<file path="config.mk">
export PLATFORM = asap7
export DESIGN_NAME = ara_pe_req_broadcast
export DESIGN_NICKNAME = d
export VERILOG_FILES = /design/src/rtl/ara_pkg.sv /design/src/rtl/ara_pe_req_broadcast.sv
export SDC_FILE = /design/constraint.sdc
export NUM_CORES = 1
export LEC_CHECK = 0
export BUFFER_PORTS_ARGS = -buffer_cell BUFx2_ASAP7_75t_R
export CAP_MARGIN = 20
export CORE_UTILIZATION = 30
export CORNER = BC
export DETAILED_ROUTE_END_ITERATION = 10
export GPL_ROUTABILITY_DRIVEN = 0
export SYNTH_ARGS = -nofsm -noshare
export SYNTH_HDL_FRONTEND = slang
export SYNTH_SLANG_ARGS = --single-unit
</file>
<file path="constraint.sdc">
# times in ps, capacitances in fF
create_clock -name clk_i -period 390 [get_ports clk_i]
set_clock_uncertainty 15 [all_clocks]
set_input_delay 39 -clock clk_i [delete_from_list [all_inputs] [get_ports clk_i]]
set_output_delay 39 -clock clk_i [all_outputs]
set_load 2 [all_outputs]
</file>
<file path="src/rtl/ara_pkg.sv">
// Shared Ara types used by the issue stage: instruction ids and the
// request record that is broadcast to the processing elements.
package ara_pkg;

  localparam int unsigned NrVInsn = 8;

  typedef logic [$clog2(NrVInsn)-1:0] vid_t;

  typedef struct packed {
    vid_t               id;
    logic [7:0]         op;
    logic [4:0]         vd;
    logic [4:0]         vs1;
    logic [4:0]         vs2;
    logic               vm;
    logic [15:0]        vl;
    logic [NrVInsn-1:0] vinsn_running;
    logic [NrVInsn-1:0] hazard_vs1;
    logic [NrVInsn-1:0] hazard_vs2;
    logic [NrVInsn-1:0] hazard_vm;
    logic [NrVInsn-1:0] hazard_vd;
  } pe_req_t;

endpackage

</file>
<file path="src/rtl/ara_pe_req_broadcast.sv">
// Issue stage that holds one request and lets every targeted PE accept it
// independently; reports completion and how long the request has stalled.
module ara_pe_req_broadcast
  import ara_pkg::*;
#(
  parameter int unsigned NrLanes       = 1,
  parameter int unsigned NrPEs         = NrLanes + 4,
  parameter int unsigned StallCntWidth = 16
) (
  input  logic                     clk_i,
  input  logic                     rst_i,
  input  pe_req_t                  req_i,
  input  logic [NrPEs-1:0]         req_target_i,
  input  logic                     req_valid_i,
  output logic                     req_ready_o,
  input  logic [NrVInsn-1:0]       vinsn_running_i,
  output pe_req_t                  pe_req_o,
  output logic [NrPEs-1:0]         pe_req_valid_o,
  input  logic [NrPEs-1:0]         pe_req_ready_i,
  output logic                     issue_done_o,
  output vid_t                     issue_id_o,
  output logic                     busy_o,
  output logic [StallCntWidth-1:0] stall_cnt_o
);

  // Handshake: a transfer on any channel happens in a cycle where both valid
  // and ready are high; valid never depends on the ready it is paired with.
  logic                     valid_q;
  pe_req_t                  req_q;
  logic [NrPEs-1:0]         target_q;
  logic [NrPEs-1:0]         acc_q;
  logic [StallCntWidth-1:0] stall_q;

  logic [NrPEs-1:0] pending;
  logic             complete;
  logic             load;

  always_comb begin
    pending        = target_q & ~acc_q;
    pe_req_valid_o = {NrPEs{valid_q}} & pending;
    complete       = valid_q & ((pending & ~pe_req_ready_i) == '0);
    req_ready_o    = !valid_q | complete;
    load           = req_valid_i & req_ready_o;
  end

  assign pe_req_o     = req_q;
  assign issue_done_o = complete;
  assign issue_id_o   = req_q.id;
  assign busy_o       = valid_q;
  assign stall_cnt_o  = stall_q;

  always_ff @(posedge clk_i) begin
    if (rst_i) begin
      valid_q  <= 1'b0;
      req_q    <= '0;
      target_q <= '0;
      acc_q    <= '0;
      stall_q  <= '0;
    end else if (load) begin
      valid_q  <= 1'b1;
      req_q    <= req_i;
      target_q <= req_target_i;
      acc_q    <= '0;
      stall_q  <= '0;
    end else if (valid_q) begin
      if (complete) valid_q <= 1'b0;
      acc_q <= acc_q | (pe_req_valid_o & pe_req_ready_i);
      // Retired instructions no longer constrain the waiting request.
      req_q.vinsn_running <= vinsn_running_i;
      req_q.hazard_vs1    <= req_q.hazard_vs1 & vinsn_running_i;
      req_q.hazard_vs2    <= req_q.hazard_vs2 & vinsn_running_i;
      req_q.hazard_vm     <= req_q.hazard_vm  & vinsn_running_i;
      req_q.hazard_vd     <= req_q.hazard_vd  & vinsn_running_i;
      if (!complete && (stall_q != '1)) stall_q <= stall_q + 1'b1;
    end
  end

endmodule

</file>
<file path="asap7_excerpts/config.mk">
# Some lines of asap7/config.mk
# A value set with ?= is a default, which the design's own settings replace.
export DONT_USE_CELLS          = *x1p*_ASAP7* *xp*_ASAP7*
export DONT_USE_CELLS          += SDF* ICG*
export IO_PLACER_H             ?= M4
export IO_PLACER_V             ?= M5
export MIN_ROUTING_LAYER       ?= M2
export MIN_CLK_ROUTING_LAYER   ?= M4
export MAX_ROUTING_LAYER       ?= M7
</file>
<file path="asap7_excerpts/tech.lef">
# Some lines of asap7/lef/asap7_tech_1x_201209.lef
LAYER M1
  TYPE ROUTING ;
  DIRECTION VERTICAL ;
  PITCH 0.036 ;
  WIDTH 0.018 ;
END M1
LAYER M2
  TYPE ROUTING ;
  DIRECTION HORIZONTAL ;
  WIDTH 0.018 ;
  PITCH 0.045 0.036 ;
END M2
LAYER M3
  TYPE ROUTING ;
  DIRECTION VERTICAL ;
  PITCH 0.036 ;
  WIDTH 0.018 ;
END M3
LAYER M4
  TYPE ROUTING ;
  DIRECTION HORIZONTAL ;
  PITCH 0.048 ;
  WIDTH 0.024 ;
END M4
LAYER M5
  TYPE ROUTING ;
  DIRECTION VERTICAL ;
  PITCH 0.048 ;
  WIDTH 0.024 ;
END M5
LAYER M6
  TYPE ROUTING ;
  DIRECTION HORIZONTAL ;
  PITCH 0.064 ;
  WIDTH 0.032 ;
END M6
LAYER M7
  TYPE ROUTING ;
  DIRECTION VERTICAL ;
  PITCH 0.064 ;
  WIDTH 0.032 ;
  TYPE ROUTING ;
  DIRECTION VERTICAL ;
END M7
# Some lines of asap7/lef/asap7sc7p5t_28_R_1x_220121a.lef
SITE asap7sc7p5t
  CLASS CORE ;
  SIZE 0.054 BY 0.270 ;
END asap7sc7p5t
</file>
<file path="asap7_excerpts/setRC.tcl">
# Some lines of asap7/setRC.tcl
# Resistance in kohm and capacitance in fF, per um of wire. Final timing uses extracted values instead.
set_layer_rc -layer M2 -resistance 4.62311E-02 -capacitance 1.84542E-01
set_layer_rc -layer M3 -resistance 3.63251E-02 -capacitance 1.53955E-01
set_layer_rc -layer M4 -resistance 2.03083E-02 -capacitance 1.89434E-01
set_layer_rc -layer M5 -resistance 1.93005E-02 -capacitance 1.71593E-01
set_layer_rc -layer M6 -resistance 1.18619E-02 -capacitance 1.76146E-01
set_layer_rc -layer M7 -resistance 1.25311E-02 -capacitance 1.47030E-01
set_wire_rc -signal -resistance 3.23151E-02 -capacitance 1.73323E-01
set_wire_rc -clock -resistance 5.13971E-02 -capacitance 1.44549E-01
</file>
<file path="asap7_excerpts/cells.lib">
/* Parts of the Liberty data used for synthesis and timing (excerpt, values as in the source).
   Cells: for some kinds of gate, the type with the most total area after synthesis of run 1. It
   also covers part of the worst setup path after layout of run 1. Some of that path's arcs have
   their delay table, with only the index points near the path's slews and loads. Of an arc's
   conditions, only those that set its delay on the path are kept. The other tables are samples, cut
   to their first index points. Units and nominal conditions, the same in each file, are given once.
   Everything else is left out. */
/* asap7/lib/NLDM/asap7sc7p5t_AO_RVT_FF_nldm_211120.lib.gz */
library (asap7sc7p5t_AO_RVT_FF_nldm_211120) {
  delay_model : table_lookup;
  capacitive_load_unit (1,ff);
  leakage_power_unit : "1pW";
  time_unit : "1ps";
  voltage_unit : "1V";
  input_threshold_pct_fall : 50;
  input_threshold_pct_rise : 50;
  nom_temperature : 0;
  nom_voltage : 0.77;
  output_threshold_pct_fall : 50;
  output_threshold_pct_rise : 50;
  slew_lower_threshold_pct_fall : 10;
  slew_lower_threshold_pct_rise : 10;
  slew_upper_threshold_pct_fall : 90;
  slew_upper_threshold_pct_rise : 90;
  operating_conditions (PVT_0P77V_0C) {
    process : 1;
    temperature : 0;
    voltage : 0.77;
  }
  lu_table_template (delay_template_7x7_x1) {
    variable_1 : input_net_transition;
    variable_2 : total_output_net_capacitance;
  }
  cell (AO33x2_ASAP7_75t_R) {
    area : 0.1458;
    pin (Y) {
      direction : output;
      function : "(A1 * A2 * A3) + (B1 * B2 * B3)";
      timing () {
        related_pin : "B3";
        timing_sense : positive_unate;
        timing_type : combinational;
        when : "(A1 * A2 * !A3 * B1 * B2)";
        cell_fall (delay_template_7x7_x1) {
          index_1 ("10, 20");
          index_2 ("1.44, 2.88");
          values ( \
            "31.1338, 34.1757", \
            "34.0594, 37.1003" \
          );
        }
      }
    }
    pin (A1) {
      direction : input;
      capacitance : 0.545852;
    }
    pin (A2) {
      direction : input;
      capacitance : 0.48147;
    }
    pin (A3) {
      direction : input;
      capacitance : 0.514887;
    }
    pin (B1) {
      direction : input;
      capacitance : 0.579361;
    }
    pin (B2) {
      direction : input;
      capacitance : 0.521092;
    }
    pin (B3) {
      direction : input;
      capacitance : 0.542474;
    }
  }
}
/* asap7/lib/NLDM/asap7sc7p5t_INVBUF_RVT_FF_nldm_220122.lib.gz */
library (asap7sc7p5t_INVBUF_RVT_FF_nldm_211120) {
  lu_table_template (delay_template_7x7_x1) {
    variable_1 : input_net_transition;
    variable_2 : total_output_net_capacitance;
  }
  cell (BUFx2_ASAP7_75t_R) {
    area : 0.0729;
    pin (Y) {
      direction : output;
      function : "A";
      timing () {
        related_pin : "A";
        timing_sense : positive_unate;
        timing_type : combinational;
        cell_rise (delay_template_7x7_x1) {
          index_1 ("40, 80, 160");
          index_2 ("1.44, 2.88");
          values ( \
            "20.8177, 23.184", \
            "25.6039, 28.1015", \
            "31.6728, 34.398" \
          );
        }
      }
    }
    pin (A) {
      direction : input;
      capacitance : 0.577042;
    }
  }
  cell (BUFx3_ASAP7_75t_R) {
    area : 0.08748;
    pin (Y) {
      direction : output;
      function : "A";
      timing () {
        related_pin : "A";
        timing_sense : positive_unate;
        timing_type : combinational;
        cell_rise (delay_template_7x7_x1) {
          index_1 ("80, 160, 320");
          index_2 ("23.04, 46.08");
          values ( \
            "44.549, 64.9698", \
            "50.6544, 71.1613", \
            "58.3653, 78.6883" \
          );
        }
      }
    }
    pin (A) {
      direction : input;
      capacitance : 0.693513;
    }
  }
  cell (INVx1_ASAP7_75t_R) {
    area : 0.04374;
    leakage_power () {
      value : 32.6162;
    }
    pin (Y) {
      direction : output;
      function : "!A";
      timing () {
        related_pin : "A";
        timing_sense : negative_unate;
        timing_type : combinational;
        cell_fall (delay_template_7x7_x1) {
          index_1 ("10, 20");
          index_2 ("1.44, 2.88, 5.76");
          values ( \
            "7.93671, 11.3697, 17.9746", \
            "10.1602, 14.3589, 21.2492" \
          );
        }
      }
    }
    pin (A) {
      direction : input;
      capacitance : 0.683716;
    }
  }
}
/* asap7/lib/NLDM/asap7sc7p5t_OA_RVT_FF_nldm_211120.lib.gz */
library (asap7sc7p5t_OA_RVT_FF_nldm_211120) {
  lu_table_template (delay_template_7x7_x1) {
    variable_1 : input_net_transition;
    variable_2 : total_output_net_capacitance;
  }
  power_lut_template (power_template_7x7_x1) {
    variable_1 : input_transition_time;
    variable_2 : total_output_net_capacitance;
  }
  cell (OA211x2_ASAP7_75t_R) {
    area : 0.11664;
    leakage_power () {
      value : 109.87;
    }
    pin (Y) {
      direction : output;
      function : "(A1 * B * C) + (A2 * B * C)";
      internal_power () {
        related_pin : "C";
        when : "(!A1 * A2 * B)";
        rise_power (power_template_7x7_x1) {
          index_1 ("5, 10");
          index_2 ("1.44, 2.88");
          values ( \
            "0.241871, 0.248194", \
            "0.239628, 0.245737" \
          );
        }
      }
    }
    pin (A1) {
      direction : input;
      capacitance : 0.541166;
    }
    pin (A2) {
      direction : input;
      capacitance : 0.570419;
    }
    pin (B) {
      direction : input;
      capacitance : 0.437017;
    }
    pin (C) {
      direction : input;
      capacitance : 0.447261;
    }
  }
  cell (OA31x2_ASAP7_75t_R) {
    area : 0.2187;
    pin (Y) {
      direction : output;
      function : "(A1 * B1) + (A2 * B1) + (A3 * B1)";
      timing () {
        related_pin : "A2";
        timing_sense : positive_unate;
        timing_type : combinational;
        cell_fall (delay_template_7x7_x1) {
          index_1 ("10, 20, 40");
          index_2 ("11.52, 23.04");
          values ( \
            "32.0364, 45.698", \
            "34.1278, 47.7733", \
            "37.6768, 51.4111" \
          );
        }
      }
    }
    pin (A1) {
      direction : input;
      capacitance : 0.976859;
    }
    pin (A2) {
      direction : input;
      capacitance : 0.981166;
    }
    pin (A3) {
      direction : input;
      capacitance : 1.15869;
    }
    pin (B1) {
      direction : input;
      capacitance : 0.556164;
    }
  }
}
/* asap7/lib/NLDM/asap7sc7p5t_SEQ_RVT_FF_nldm_220123.lib */
library (asap7sc7p5t_SEQ_RVT_FF_nldm_220123) {
  lu_table_template (delay_template_7x7) {
    variable_1 : input_net_transition;
    variable_2 : total_output_net_capacitance;
  }
  power_lut_template (passive_power_template_7x1) {
    variable_1 : input_transition_time;
  }
  cell (DFFHQNx1_ASAP7_75t_R) {
    area : 0.2916;
    leakage_power () {
      value : 150.698;
    }
    pin (QN) {
      direction : output;
      function : "IQN";
      timing () {
        related_pin : "CLK";
        timing_sense : non_unate;
        timing_type : rising_edge;
        cell_rise (delay_template_7x7) {
          index_1 ("10, 20, 40, 80");
          index_2 ("1.44, 2.88");
          values ( \
            "38.6193, 44.0722", \
            "41.225, 46.6707", \
            "44.9369, 50.3807", \
            "49.7606, 55.2055" \
          );
        }
      }
    }
    pin (CLK) {
      direction : input;
      capacitance : 0.52201;
      internal_power () {
        when : "(!D * !QN)";
        fall_power (passive_power_template_7x1) {
          index_1 ("5, 10");
          values ( \
            "0.729938, 0.724046" \
          );
        }
      }
    }
    pin (D) {
      direction : input;
      capacitance : 0.62135;
    }
    ff (IQN,IQNN) {
      clocked_on : "CLK";
      next_state : "!D";
    }
  }
}
</file>
Word level (Yosys, flattened, before mapping)
Cells that the tools add are included.
- output and inout port bits: 110
- bits in registers: 110
- mux-type cells: 5
- eq/ne operators: 1
- add/subtract/negate cells: 1
- reductions and logical operators: 7
- bitwise gates (word level): 14
- operators by type and width (operator ; count):
    $mux 40 ; 2
    $and 8x8->8 ; 4
    $and 5x5->5 ; 4
    $add 16x1->16 const B ; 1
    $ne 16x16->1 const B ; 1
    $not 5->5 ; 2
    $logic_not 5->1 ; 1
    $or 5x5->5 ; 1
    $mux 1 ; 3
    $and 1x1->1 ; 2
    $logic_not 1->1 ; 2
    $reduce_and 2->1 ; 1
    $reduce_bool 2->1 ; 1
    $reduce_or 2->1 ; 1
    $logic_and 1x1->1 ; 1
    $or 1x1->1 ; 1

Longest topological paths before layout
Gate-level depths: netlist of run 1.
- word-level depth: 8
- gate-level depth with buffers: 8
- gate-level depth less buffers: 6

Worst setup path before layout of run 1
Ideal clock, no wire load.
- path kind: register to register
- from: register stall_q[0], in the netlist stall_cnt_o[0]
- to: register stall_q[6], in the netlist stall_cnt_o[6]
- path buffers: 2
- cell stages (with the launch flop): 8
- data arrival time: 212.5 ps
- slack: 152.4 ps
- required time: 364.9 ps
- cells stage by stage: DFFHQNx1 -> OR5x1 -> OR4x1 -> BUFx6f -> OR3x1 -> BUFx6f -> AO31x2 -> OA211x2
- longest elaborated chain between the ends: 3
- elaborated cells between the ends (all ways): 4
- ends and longest elaborated chain (element ; line ; text):
    from (decl) ; ara_pe_req_broadcast.sv:32 ; logic [StallCntWidth-1:0] stall_q;
    from (signal assigned) ; ara_pe_req_broadcast.sv:74 ; if (!complete && (stall_q != '1)) stall_q <= stall_q + 1'b1;
    parallel branches: the longest is 3 deep, another holds $add 16x1->16 ; -- ;
Several ways; the timed one is not identified.
A chain may end at the register's enable or synchronous reset.

Worst setup path in the final report of run 1
- from: register target_q[4]
- to: output port req_ready_o
- longest elaborated chain between the ends: 5
- ends and longest elaborated chain (element ; line ; text):
    from (decl) ; ara_pe_req_broadcast.sv:30 ; logic [NrPEs-1:0] target_q;
    from (signal assigned) ; ara_pe_req_broadcast.sv:62 ; target_q <= req_target_i;
    $and 5x5->5 ; ara_pe_req_broadcast.sv:39 ; pending = target_q & ~acc_q;
    $and 5x5->5 ; ara_pe_req_broadcast.sv:41 ; complete = valid_q & ((pending & ~pe_req_ready_i) == '0);
    $logic_not 5->1 ; ara_pe_req_broadcast.sv:41 ;
    $and 1x1->1 ; ara_pe_req_broadcast.sv:41 ;
    $or 1x1->1 ; ara_pe_req_broadcast.sv:42 ; req_ready_o = !valid_q | complete;
    to (decl) ; ara_pe_req_broadcast.sv:15 ; output logic req_ready_o,
Every way passes these cells.

The excerpt's cells in the synthesized netlist of run 1
- instances and area (cell ; count ; area (um^2)):
    DFFHQNx1 ; 110 ; 32.076
    OA211x2 ; 67 ; 7.815
    INVx1 ; 119 ; 5.205
    BUFx2 ; 44 ; 3.208
    OA31x2 ; 3 ; 0.656
    AO33x2 ; 2 ; 0.292
    types not in the excerpt (22) ; 212 ; 21.753
    total ; 557 ; 71.005

Slew, load and delay along the final worst setup path of run 1
With extracted wires. A load is pins plus wire; the timer also models wire resistance, so a delay can differ from the table's value at that load.
- path kind: register to output
- launch clock arrival: 50.0 ps
- arc by arc (cell ; arc ; edges ; input wire delay (ps) ; slew at the input (ps) ; fanout ; load (fF) ; cell delay (ps) ; arrival at the output (ps)):
    DFFHQNx1 ; CLK to QN ; rise to rise ; 0.0 ; 23.5 ; 2 ; 1.74 ; 42.9 ; 93.0
    INVx1 ; A to Y ; rise to fall ; 0.2 ; 19.3 ; 3 ; 2.17 ; 12.0 ; 105.2
    AO33x2 ; B3 to Y ; fall to fall ; 0.2 ; 15.5 ; 1 ; 1.40 ; 32.6 ; 138.0
    OA31x2 ; A2 to Y ; fall to fall ; 0.2 ; 11.0 ; 16 ; 18.35 ; 36.2 ; 174.3
    INVx2 ; A to Y ; fall to rise ; 2.0 ; 57.6 ; 32 ; 27.39 ; 50.2 ; 226.5
    BUFx3 ; A to Y ; rise to rise ; 1.6 ; 98.8 ; 34 ; 28.55 ; 48.5 ; 276.7
    BUFx2 ; A to Y ; rise to rise ; 5.2 ; 67.2 ; 1 ; 2.17 ; 25.3 ; 307.1
- data arrival time: 307.3 ps
- required time: 336.0 ps
- slack: 28.7 ps

==> summary.txt, run 1 <==
Outcome
  – Outcome: finished, final reports clean

Setup path
  – R2R Setup Slk: 62 ps
  – CP arrival: slightly above 300 ps
  – R2r startpoint: target_q[1]$_SDFFE_PP0P_
  – Worst reg2reg endpoint: pe_req_o[75]$_SDFFE_PP0P_
  – Reg2Reg Depth: 7
  – Worst EP required: 336 ps
  – Critical path class: reg2out
  – Startpoint types: flip-flop
  – Worst Path Max Fanout: 34
  – Crit. End Element: output pin

Floorplanning
  – Die area: roughly 300 µm²
  – Rows: between 50 and 60
  – Chip Width: 17.4 µm
  – Starting Density: 0.306
  – Die Y: 17.4 µm
  – Core area: 232 µm²
  – I/O pins: 214

STA
  – RSZ-0062 raised after global routing: no
  – Tmin final: 361 ps
  – Final WS setup: 28.7 ps
  – Highest clock rate: ~2800 MHz
  – Final setup viols: 0
  – Final Cycle Share: 0.926
  – Total Negative Setup Slacks: 0 ps
  – Pins Over Slew Limit: 0
  – Final Hold Viols: 0
  – Relative slew slack: 0.555
  – Hold Slack: 1.18 ps
  – Slew @ Worst Pin: approximately 140 ps

Placement
  – I/O Buffers: approximately 210
  – Pre-CTS setup slack: 57.5 ps
  – Post-DP HPWL: about 1.3 mm
  – Number of placed cells counting well taps: ~840
  – Post-Place Cell Area: about 87 µm²

Cells and area
  – Final-stage net count: ~1,000
  – Final std cells w/o fill: 1,003
  – Multi-input gate area: 30.1 µm²
  – Ant diodes: 0
  – Most common cell after layout, fill and taps aside: BUFx2
  – Register area: roughly 32 µm²
  – Design area: around 99 µm²
  – Commonest cells after routing, fill and taps aside: 358 x BUFx2, 119 x INVx1, 110 x DFFHQNx1, 67 x OA211x2, 59 x AO21x1
  – Total of fill cells in the finished design: approximately 1,100
  – Share of layout cells above drive strength 1: 0.542
  – Synth-to-layout area growth: 40.0%

Logic synthesis
  – Synthesized instance count: between 500 and 600
  – Synthesized Nets: roughly 660
  – Ranking of synthesized cells by area: DFFHQNx1 45%, OA211x2 11%, INVx1 7.3%
  – Synth warn: 1
  – Avg Inst Size Synth: 0.127 µm²
  – Post-synth top area cell: DFFHQNx1
  – Synthesized flop and latch total: between 100 and 150
  – Synth Cell Area: 71.0 µm²
  – Synth unique cells: 28
  – Synth top area share: 0.452
  – Register area share after synthesis: 0.452

Worst hold path
  – WHS Path Cells: 3
  – Hold path start: req_i[77]
  – Worst Hold Class: in2reg
  – Hold Path End: pe_req_o[77]$_SDFFE_PP0P_

Global route
  – Vias in the first global route: around 6,000
  – Gr usage total: 0.0756
  – Largest net degree at the start of global routing: 50
  – Grt total ovfl: 0
  – First-pass GRT wire length: just under 3 mm

Detailed routing
  – Initial DRC count: between 150 and 200
  – DRC: 0
  – Final wirelength: a little under 2 mm
  – Post-route ant nets: 0
  – Via count: about 6,500
  – DR pass1 iterations: 2
  – WL/cell: 1.93 µm
  – Via/cell ratio: roughly 6.5

Clocking
  – Clock slew at reported path FFs: between 20 and 30 ps
  – Clock Sinks: 110
  – Root buffer cell: BUFx4
  – Clock latency on the worst-skew pair: 52 ps
  – Clk buf depth: 2
  – Num CTS Buffers: 9
  – CTS tree: done
  – H-Tree Depth: 3

Run
  – Max_cap viols: 0

Power
  – PwrDens: slightly below 10,000 nW/µm²
  – Peak VDD IR: around 2.3 mV
  – Pleak: ~56 nW
## worst max path at each step
| stage | startpoint | endpoint | slack, ps | cells past startpoint |
|---|---|---|---|---|
| after global routing | target_q[4]$_SDFFE_PP0P_ | req_ready_o | 11 | 6 |
| after detailed placement | pe_req_ready_i[1] | pe_req_o[76]$_SDFFE_PP0P_ | 57 | 8 |
| after floorplan | stall_cnt_o[0]$_SDFFE_PP0P_ | stall_cnt_o[6]$_SDFFE_PP0P_ | 152 | 7 |
| after global placement | pe_req_ready_i[1] | pe_req_o[1]$_SDFFE_PP0P_ | 58 | 7 |
| after CTS | target_q[4]$_SDFFE_PP0P_ | req_ready_o | 22 | 6 |
| final | target_q[4]$_SDFFE_PP0P_ | req_ready_o | 29 | 6 |
## per-layer routing
metal / wire length [µm] / track usage
M2: 745 / 0.168
M3: 858 / 0.141
M4: 216 / 0.0328
M5: 114 / 0.0299
M6: 0 / 0
M7: 0 / 0
## cells by family after synthesis
kind of cell	share of synthesized area
compound gates	0.312
flops	0.452
buf+inv	0.124
simple gates	0.112
## final cells by class
| cell class | instances | share of cell area |
|---|---|---|
| clock buffer | 10 | 0.0116 |
| clock inverter | 6 | 0.00851 |
| inverter | 121 | 0.0535 |
| multi-input combinational | 280 | 0.303 |
| sequential | 110 | 0.323 |
| tap | 112 | 0.0329 |
| timing repair buffer | 364 | 0.268 |
## synthesized netlist by cell type (all sizes together)
cell type  instances
NOR3               1
OR2                9
OA31               3
AO32              32
AOI21             12
AO31               7
INV              121
AND3              17
BUF               46
AO33               2
DFFHQN           110
AO211              1
AND4               1
NAND3              1
AO21              59
OR5                2
NAND2              9
NOR2              13
AOI221             1
OA21               4
OR3               21
OR4                7
OAI21              3
OA211             67
OA33               2
AND2               6
## through the flow
stage / total power [mW] / utilization
2_1_floorplan: 0.626 / -
6_report: 0.955 / 0.429
5_1_grt: 0.983 / 0.429
4_1_cts: 0.955 / 0.422
3_5_place_dp: 0.690 / 0.374
3_3_place_gp: 0.690 / 0.374
## flip-flops by register name, indices dropped and copies added, names as in the netlist
| register | cells |
|---|---|
| pe_req_o | 80 |
| stall_cnt_o | 16 |
| acc_q | 5 |
| target_q | 5 |
| issue_id_o | 3 |
| busy_o | 1 |
## worst max-delay path, cell delays in order (launching register included)
cell and delay, ps:
DFFHQNx1 43, INVx1 12, AO33x2 33, OA31x2 36, INVx2 50, BUFx3 49
BUFx2 25
## power breakdown
group / leakage [nW] / switching, mW / internal [mW]
sequential: 17.8 / 0.0108 / 0.459
clock: 1.43 / 0.163 / 0.0870
combinational: 37.1 / 0.110 / 0.126
## timing repair
action / in CTS / in global routing
resized for setup: 0 / 0
endpoints found under the hold margin: 85 / 22
hold buffers: 123 / 22
setup buffers: 0 / 0
(Power assumes the default switching activity.)
==> run 2: changes to the inputs <==
Settings changed: PLACE_DENSITY_LB_ADDON set to 0.08, REMOVE_ABC_BUFFERS set to 1.
==> run 2 against run 1 <==
Core utilization is 0.075 points lower. First-iteration DRC count is 23% lower. Die area stayed put. Largest cell class unchanged. Largest power group unchanged. Combinational power hardly changed. Setup slack worse by 0.66 ps. Wire length is 2.1% higher. Clock-buffer cell count is 3 higher.
==> summary.txt, run 2 (synthesized netlist as in run 1, its figures left out) <==
Outcome
  – Outcome: finished, final reports clean

Setup path
  – Reg2Reg Depth: 7 (unchanged)
  – CP arrival: 308 ps (about the same)
  – Worst Path Max Fanout: 47 (+38%)
  – CP Cell Sequence: INVx1 -> AO33x2 -> OA31x2 -> INVx2 -> BUFx3 -> BUFx2
  – Worst reg2reg endpoint: pe_req_o[41]$_SDFFE_PP0P_
  – Startpoint types: flip-flop
  – R2r startpoint: target_q[3]$_SDFFE_PP0P_
  – Crit path max-delay cell type: BUFx3
  – Worst EP required: 336 ps (about the same)
  – CP max stage delay: 45 ps (-5 ps)
  – R2R Setup Slk: 72 ps (+10 ps)
  – Crit. End Element: output pin
  – Critical path class: reg2out

STA
  – Final WS setup: 28.1 ps (-0.663 ps)
  – Slew @ Worst Pin: 141 ps (-1.75 ps)
  – RSZ-0062 raised after global routing: no
  – Final Cycle Share: 0.928 (+0.00170)
  – Final Hold Viols: 0 (unchanged)
  – Relative slew slack: 0.560 (+0.00546)
  – Pins Over Slew Limit: 0 (unchanged)
  – Highest clock rate: 2760 MHz (-0.18%)
  – Final setup viols: 0 (unchanged)
  – Tmin final: 362 ps (+0.663 ps)

Floorplanning
  – I/O pins: 214 (unchanged)
  – Chip Width: 17.4 µm (unchanged)
  – Die Y: 17.4 µm (unchanged)
  – Die area: 302 µm² (unchanged)
  – Rows: 56 (unchanged)
  – Core area: 232 µm² (unchanged)
  – Starting Density: 0.306 (unchanged)

Placement
  – Post-Place Cell Area: 86.8 µm² (about the same)
  – I/O Buffers: 213 (unchanged)
  – Pre-CTS setup slack: 72.3 ps (+14.8 ps)
  – Post-DP HPWL: 1.43 mm (+7.1%)

Clocking
  – Root buffer cell: BUFx4
  – CTS Hold Bufs: 118 (-4.1%)
  – Clock latency on the worst-skew pair: 51 ps (about the same)
  – Resized cells post-CTS: 0 (unchanged)
  – Post-CTS setup buffer count: 0 (unchanged)
  – H-Tree Depth: 3 (unchanged)
  – CTS tree: done
  – Clock Sinks: 110 (unchanged)
  – Num CTS Buffers: 9 (unchanged)
  – Clk buf depth: 2 (unchanged)
  – Clock slew at reported path FFs: 25 ps (about the same)

Global route
  – Grt total ovfl: 0 (unchanged)
  – Largest net degree at the start of global routing: 52 (+4.0%)
  – Gr usage total: 0.0784 (+0.00284)
  – First-pass GRT wire length: 3.06 mm (+4.1%)
  – Vias in the first global route: 6,346 (+4.7%)

Detailed routing
  – Post-route ant nets: 0 (unchanged)
  – Via/cell ratio: 6.43 (-0.48%)
  – M3 wire len: 858 µm (unchanged)
  – M4 wire length: 208 µm (-3.7%)
  – WL/cell: 1.99 µm (+3.0%)
  – Final wirelength: 1.98 mm (+2.1%)
  – DRC: 0 (unchanged)
  – Initial DRC count: 125 (-23%)
  – M2 WL: 775 µm (+4.0%)
  – Via count: 6,395 (-1.4%)
  – DR pass1 iterations: 4 (+2)

Cells and area
  – Synth-to-layout area growth: 39.7%
  – Post-Route Utilization: 0.428 (-0.000754)
  – Design area: 99.2 µm² (-0.18%)
  – Final-stage net count: 981 (-0.91%)
  – Register area: 32.1 µm² (unchanged)
  – Share of layout cells above drive strength 1: 0.537 (-0.00467)
  – Multi-input gate area: 30.1 µm² (unchanged)
  – Commonest cells after routing, fill and taps aside: 351 x BUFx2, 119 x INVx1, 110 x DFFHQNx1, 67 x OA211x2, 59 x AO21x1
  – Ant diodes: 0 (unchanged)
  – Total of fill cells in the finished design: 1,205 (+5.1%)
  – Max FFs per register: 80 (unchanged)
  – Most common cell after layout, fill and taps aside: BUFx2

Run
  – Max_cap viols: 0 (unchanged)

Worst hold path
  – WHS Path Cells: 3 (unchanged)
  – Worst Hold Class: in2reg
  – Hold path start: req_i[47]
  – Hold Path End: pe_req_o[47]$_SDFFE_PP0P_

Power
  – Peak VDD IR: 2.91 mV (+26%)
  – Pleak: 56.7 nW (+0.66%)
  – PwrDens: 10,200 nW/µm² (+5.9%)
[run 2: through the flow]
stage | cells | TNS, ps | power [mW] | hold slack (ps)
floorplan | 511 | -506 | 0.613 | 24.0
finish | 994 | 0 | 1.01 | 1.90
detailed placement | 841 | 0 | 0.692 | 27.7
CTS | 975 | 0 | 1.01 | 0.0136
global placement | 841 | 0 | 0.691 | 27.5
global route | 994 | 0 | 1.04 | 0.0425
[run 2: worst max-delay path: cells and delay by family, from the launching register on]
family,cells,cell delay [ps]
DFF,1,42
buffers and inverters,4,125
AOI/OAI and AO/OA,2,70
[run 2: report_power, final]
group | internal [mW] | switching [mW] | total (mW)
combinational | 0.125 | 0.110 | 0.235
sequential | 0.459 | 0.0110 | 0.470
clock | 0.151 | 0.154 | 0.305
total | 0.735 | 0.275 | 1.01
[run 2: how the worst max path moves through the flow]
| stage | startpoint | endpoint | slack (ps) | depth (start not counted) |
|---|---|---|---|---|
| global route | target_q[0]$_SDFFE_PP0P_ | req_ready_o | 10 | 6 |
| global placement | pe_req_ready_i[1] | pe_req_o[58]$_SDFFE_PP0P_ | 75 | 8 |
| detailed placement | pe_req_ready_i[1] | pe_req_o[48]$_SDFFE_PP0P_ | 72 | 8 |
| CTS | target_q[4]$_SDFFE_PP0P_ | req_ready_o | 26 | 6 |
| finish | target_q[4]$_SDFFE_PP0P_ | req_ready_o | 28 | 6 |
| floorplan | busy_o$_SDFF_PP0_ | issue_id_o[0]$_SDFFE_PP0P_ | -11 | 5 |
[run 2: layout make-up]
class                      instances  area share
clock inverter                     3     0.00338
inverter                         121      0.0536
timing repair buffer             355       0.262
clock buffer                      13      0.0212
multi-input combinational        280       0.303
sequential                       110       0.323
tap                              112      0.0329
[run 2: layer usage]
| layer | vias to the layer above | part of all wire | track usage |
|---|---|---|---|
| M7 | - | 0 | 0 |
| M6 | 0 | 0 | 0 |
| M5 | 0 | 0.067 | 0.0381 |
| M4 | 110 | 0.11 | 0.0368 |
| M3 | 381 | 0.43 | 0.143 |
| M2 | 3346 | 0.39 | 0.169 |
| M1 | 2558 | - | - |
==> run 3: changes to the inputs <==
Settings changed: CORE_ASPECT_RATIO set to 1.1, CORE_UTILIZATION 30 to 54.
==> run 3 against run 2 <==
Cell count down 4.5%. Sequential share of layout area up 0.97 points. First-iteration DRC count up 24%. Critical path depth unchanged. Largest power group unchanged. Combinational power down 2%. Via count up 1.3%. Flip-flop and latch count unchanged. Die area down 40%. Fmax up 0.54%. Register-to-register slack better by 5 ps. Critical path type unchanged.
==> summary.txt, run 3 (synthesized netlist as in run 1, its figures left out) <==
Clocking
  – Clk buf depth: 2 (unchanged)
  – Clock latency on the worst-skew pair: 50 ps (about the same)
  – Resized cells post-CTS: 0 (unchanged)
  – Post-CTS setup buffer count: 0 (unchanged)
  – Num CTS Buffers: 9 (unchanged)
  – H-Tree Depth: 3 (unchanged)
  – Root buffer cell: BUFx4
  – Clock Sinks: 110 (unchanged)
  – CTS Hold Bufs: 116 (-1.7%)
  – CTS tree: done
  – Clock slew at reported path FFs: 22 ps (-3 ps)

Cells and area
  – Synth-to-layout area growth: 35.7%
  – Ant diodes: 0 (unchanged)
  – Post-Route Utilization: 0.747 (+0.319)
  – Share of layout cells above drive strength 1: 0.526 (-0.0113)
  – Max FFs per register: 80 (unchanged)
  – Most common cell after layout, fill and taps aside: BUFx2
  – Final-stage net count: 960 (-2.1%)
  – Commonest cells after routing, fill and taps aside: 332 x BUFx2, 119 x INVx1, 110 x DFFHQNx1, 67 x OA211x2, 59 x AO21x1

Setup path
  – Critical path class: reg2out
  – Crit. End Element: output pin
  – CP arrival: 306 ps (-2 ps)
  – Worst EP required: 336 ps (about the same)
  – R2r startpoint: target_q[3]$_SDFFE_PP0P_
  – R2R Setup Slk: 77 ps (+5 ps)
  – Worst reg2reg endpoint: pe_req_o[28]$_SDFFE_PP0P_
  – Worst Path Max Fanout: 48 (+2.1%)
  – Reg2Reg Depth: 6 (-1)
  – Startpoint types: flip-flop

STA
  – Tmin final: 360 ps (-1.94 ps)
  – Final Hold Viols: 0 (unchanged)
  – Hold Slack: 2.63 ps (+0.730 ps)
  – Final Cycle Share: 0.923 (-0.00498)
  – Relative slew slack: 0.563 (+0.00265)
  – Final setup viols: 0 (unchanged)
  – Highest clock rate: 2780 MHz (+0.54%)
  – Slew @ Worst Pin: 140 ps (-0.848 ps)
  – Final WS setup: 30.0 ps (+1.94 ps)
  – Total Negative Setup Slacks: 0 ps (unchanged)
  – Pins Over Slew Limit: 0 (unchanged)
  – RSZ-0062 raised after global routing: no

Global route
  – Grt total ovfl: 0 (unchanged)
  – First-pass GRT wire length: 2.87 mm (-6.1%)
  – Vias in the first global route: 6,342 (-0.063%)
  – Largest net degree at the start of global routing: 50 (-3.8%)
  – Gr usage total: 0.121 (+0.0431)

Placement
  – I/O Buffers: 213 (unchanged)
  – Post-DP HPWL: 1.25 mm (-13%)
  – Pre-CTS setup slack: 79.2 ps (+6.88 ps)

Detailed routing
  – Via/cell ratio: 6.83 (+6.2%)
  – DRC: 0 (unchanged)
  – Via count: 6,481 (+1.3%)
  – Final wirelength: 1.80 mm (-9.0%)
  – Initial DRC count: 155 (+24%)
  – WL/cell: 1.90 µm (-4.6%)
  – DR pass1 iterations: 4 (unchanged)
  – Post-route ant nets: 0 (unchanged)

Floorplanning
  – Chip Width: 12.9 µm (-26%)
  – Die Y: 14.0 µm (-19%)
  – I/O pins: 214 (unchanged)
  – Die area: 181 µm² (-40%)
  – Starting Density: 0.551 (+0.244)
  – Rows: 44 (-21%)
  – Core area: 129 µm² (-44%)

Worst hold path
  – WHS Path Cells: 3 (unchanged)
  – Hold path start: pe_req_ready_i[0]
  – Worst Hold Class: in2reg
  – Hold Path End: acc_q[0]$_SDFFE_PP0P_

Run
  – Max_cap viols: 0 (unchanged)

Outcome
  – Outcome: finished, final reports clean

Power
  – PwrDens: 9820 nW/µm² (-3.5%)
  – Peak VDD IR: 5.05 mV (+74%)
  – Pleak: 55.1 nW (-2.9%)
run 3: cell type report:
type	count	area [µm²]
Fill cell	645	32.6
Sequential cell	110	32.1
Multi-Input combinational cell	280	30.1
Timing Repair Buffer	334	24.4
Inverter	121	5.32
Tap cell	88	2.57
Clock buffer	14	1.69
Clock inverter	2	0.146
run 3: worst max path at each step:
stage | from | endpoint | cells after the start
6_report | target_q[3]$_SDFFE_PP0P_ | req_ready_o | 6
5_1_grt | target_q[3]$_SDFFE_PP0P_ | req_ready_o | 6
4_1_cts | target_q[3]$_SDFFE_PP0P_ | req_ready_o | 6
3_5_place_dp | req_valid_i | stall_cnt_o[6]$_SDFFE_PP0P_ | 4
3_3_place_gp | req_valid_i | stall_cnt_o[7]$_SDFFE_PP0P_ | 4
2_1_floorplan | busy_o$_SDFF_PP0_ | issue_id_o[0]$_SDFFE_PP0P_ | 5
run 3: layer usage:
metal  share of wire  wire, µm  global-route usage
M2              0.33       600               0.249
M3              0.47       842               0.235
M4              0.13       232              0.0495
M5             0.068       123              0.0624
M6                 0         0                   0
M7                 0         0                   0
run 3: critical path, stage by stage, from the launching register on:
cell	delay [ps]
DFFHQNx1	42
INVx1	13
AO33x2	31
OA31x2	38
INVx2	40
BUFx3	46
BUFx2	28
run 3: metrics by stage:
stage | power (mW) | instances | area (µm²)
floorplan | 0.613 | 511 | 67.5
global placement | 0.686 | 817 | 86.0
detailed placement | 0.689 | 817 | 86.0
CTS | 0.947 | 949 | 96.3
global route | 0.970 | 949 | 96.3
finish | 0.946 | 949 | 96.3
run 3: power by group:
| group | switching (mW) | total (mW) | leakage, nW | internal, mW |
|---|---|---|---|---|
| Sequential | 0.0112 | 0.470 | 17.8 | 0.459 |
| Clock | 0.139 | 0.247 | 1.46 | 0.108 |
| Combinational | 0.109 | 0.230 | 35.8 | 0.121 |
| Total | 0.259 | 0.946 | 55.1 | 0.687 |
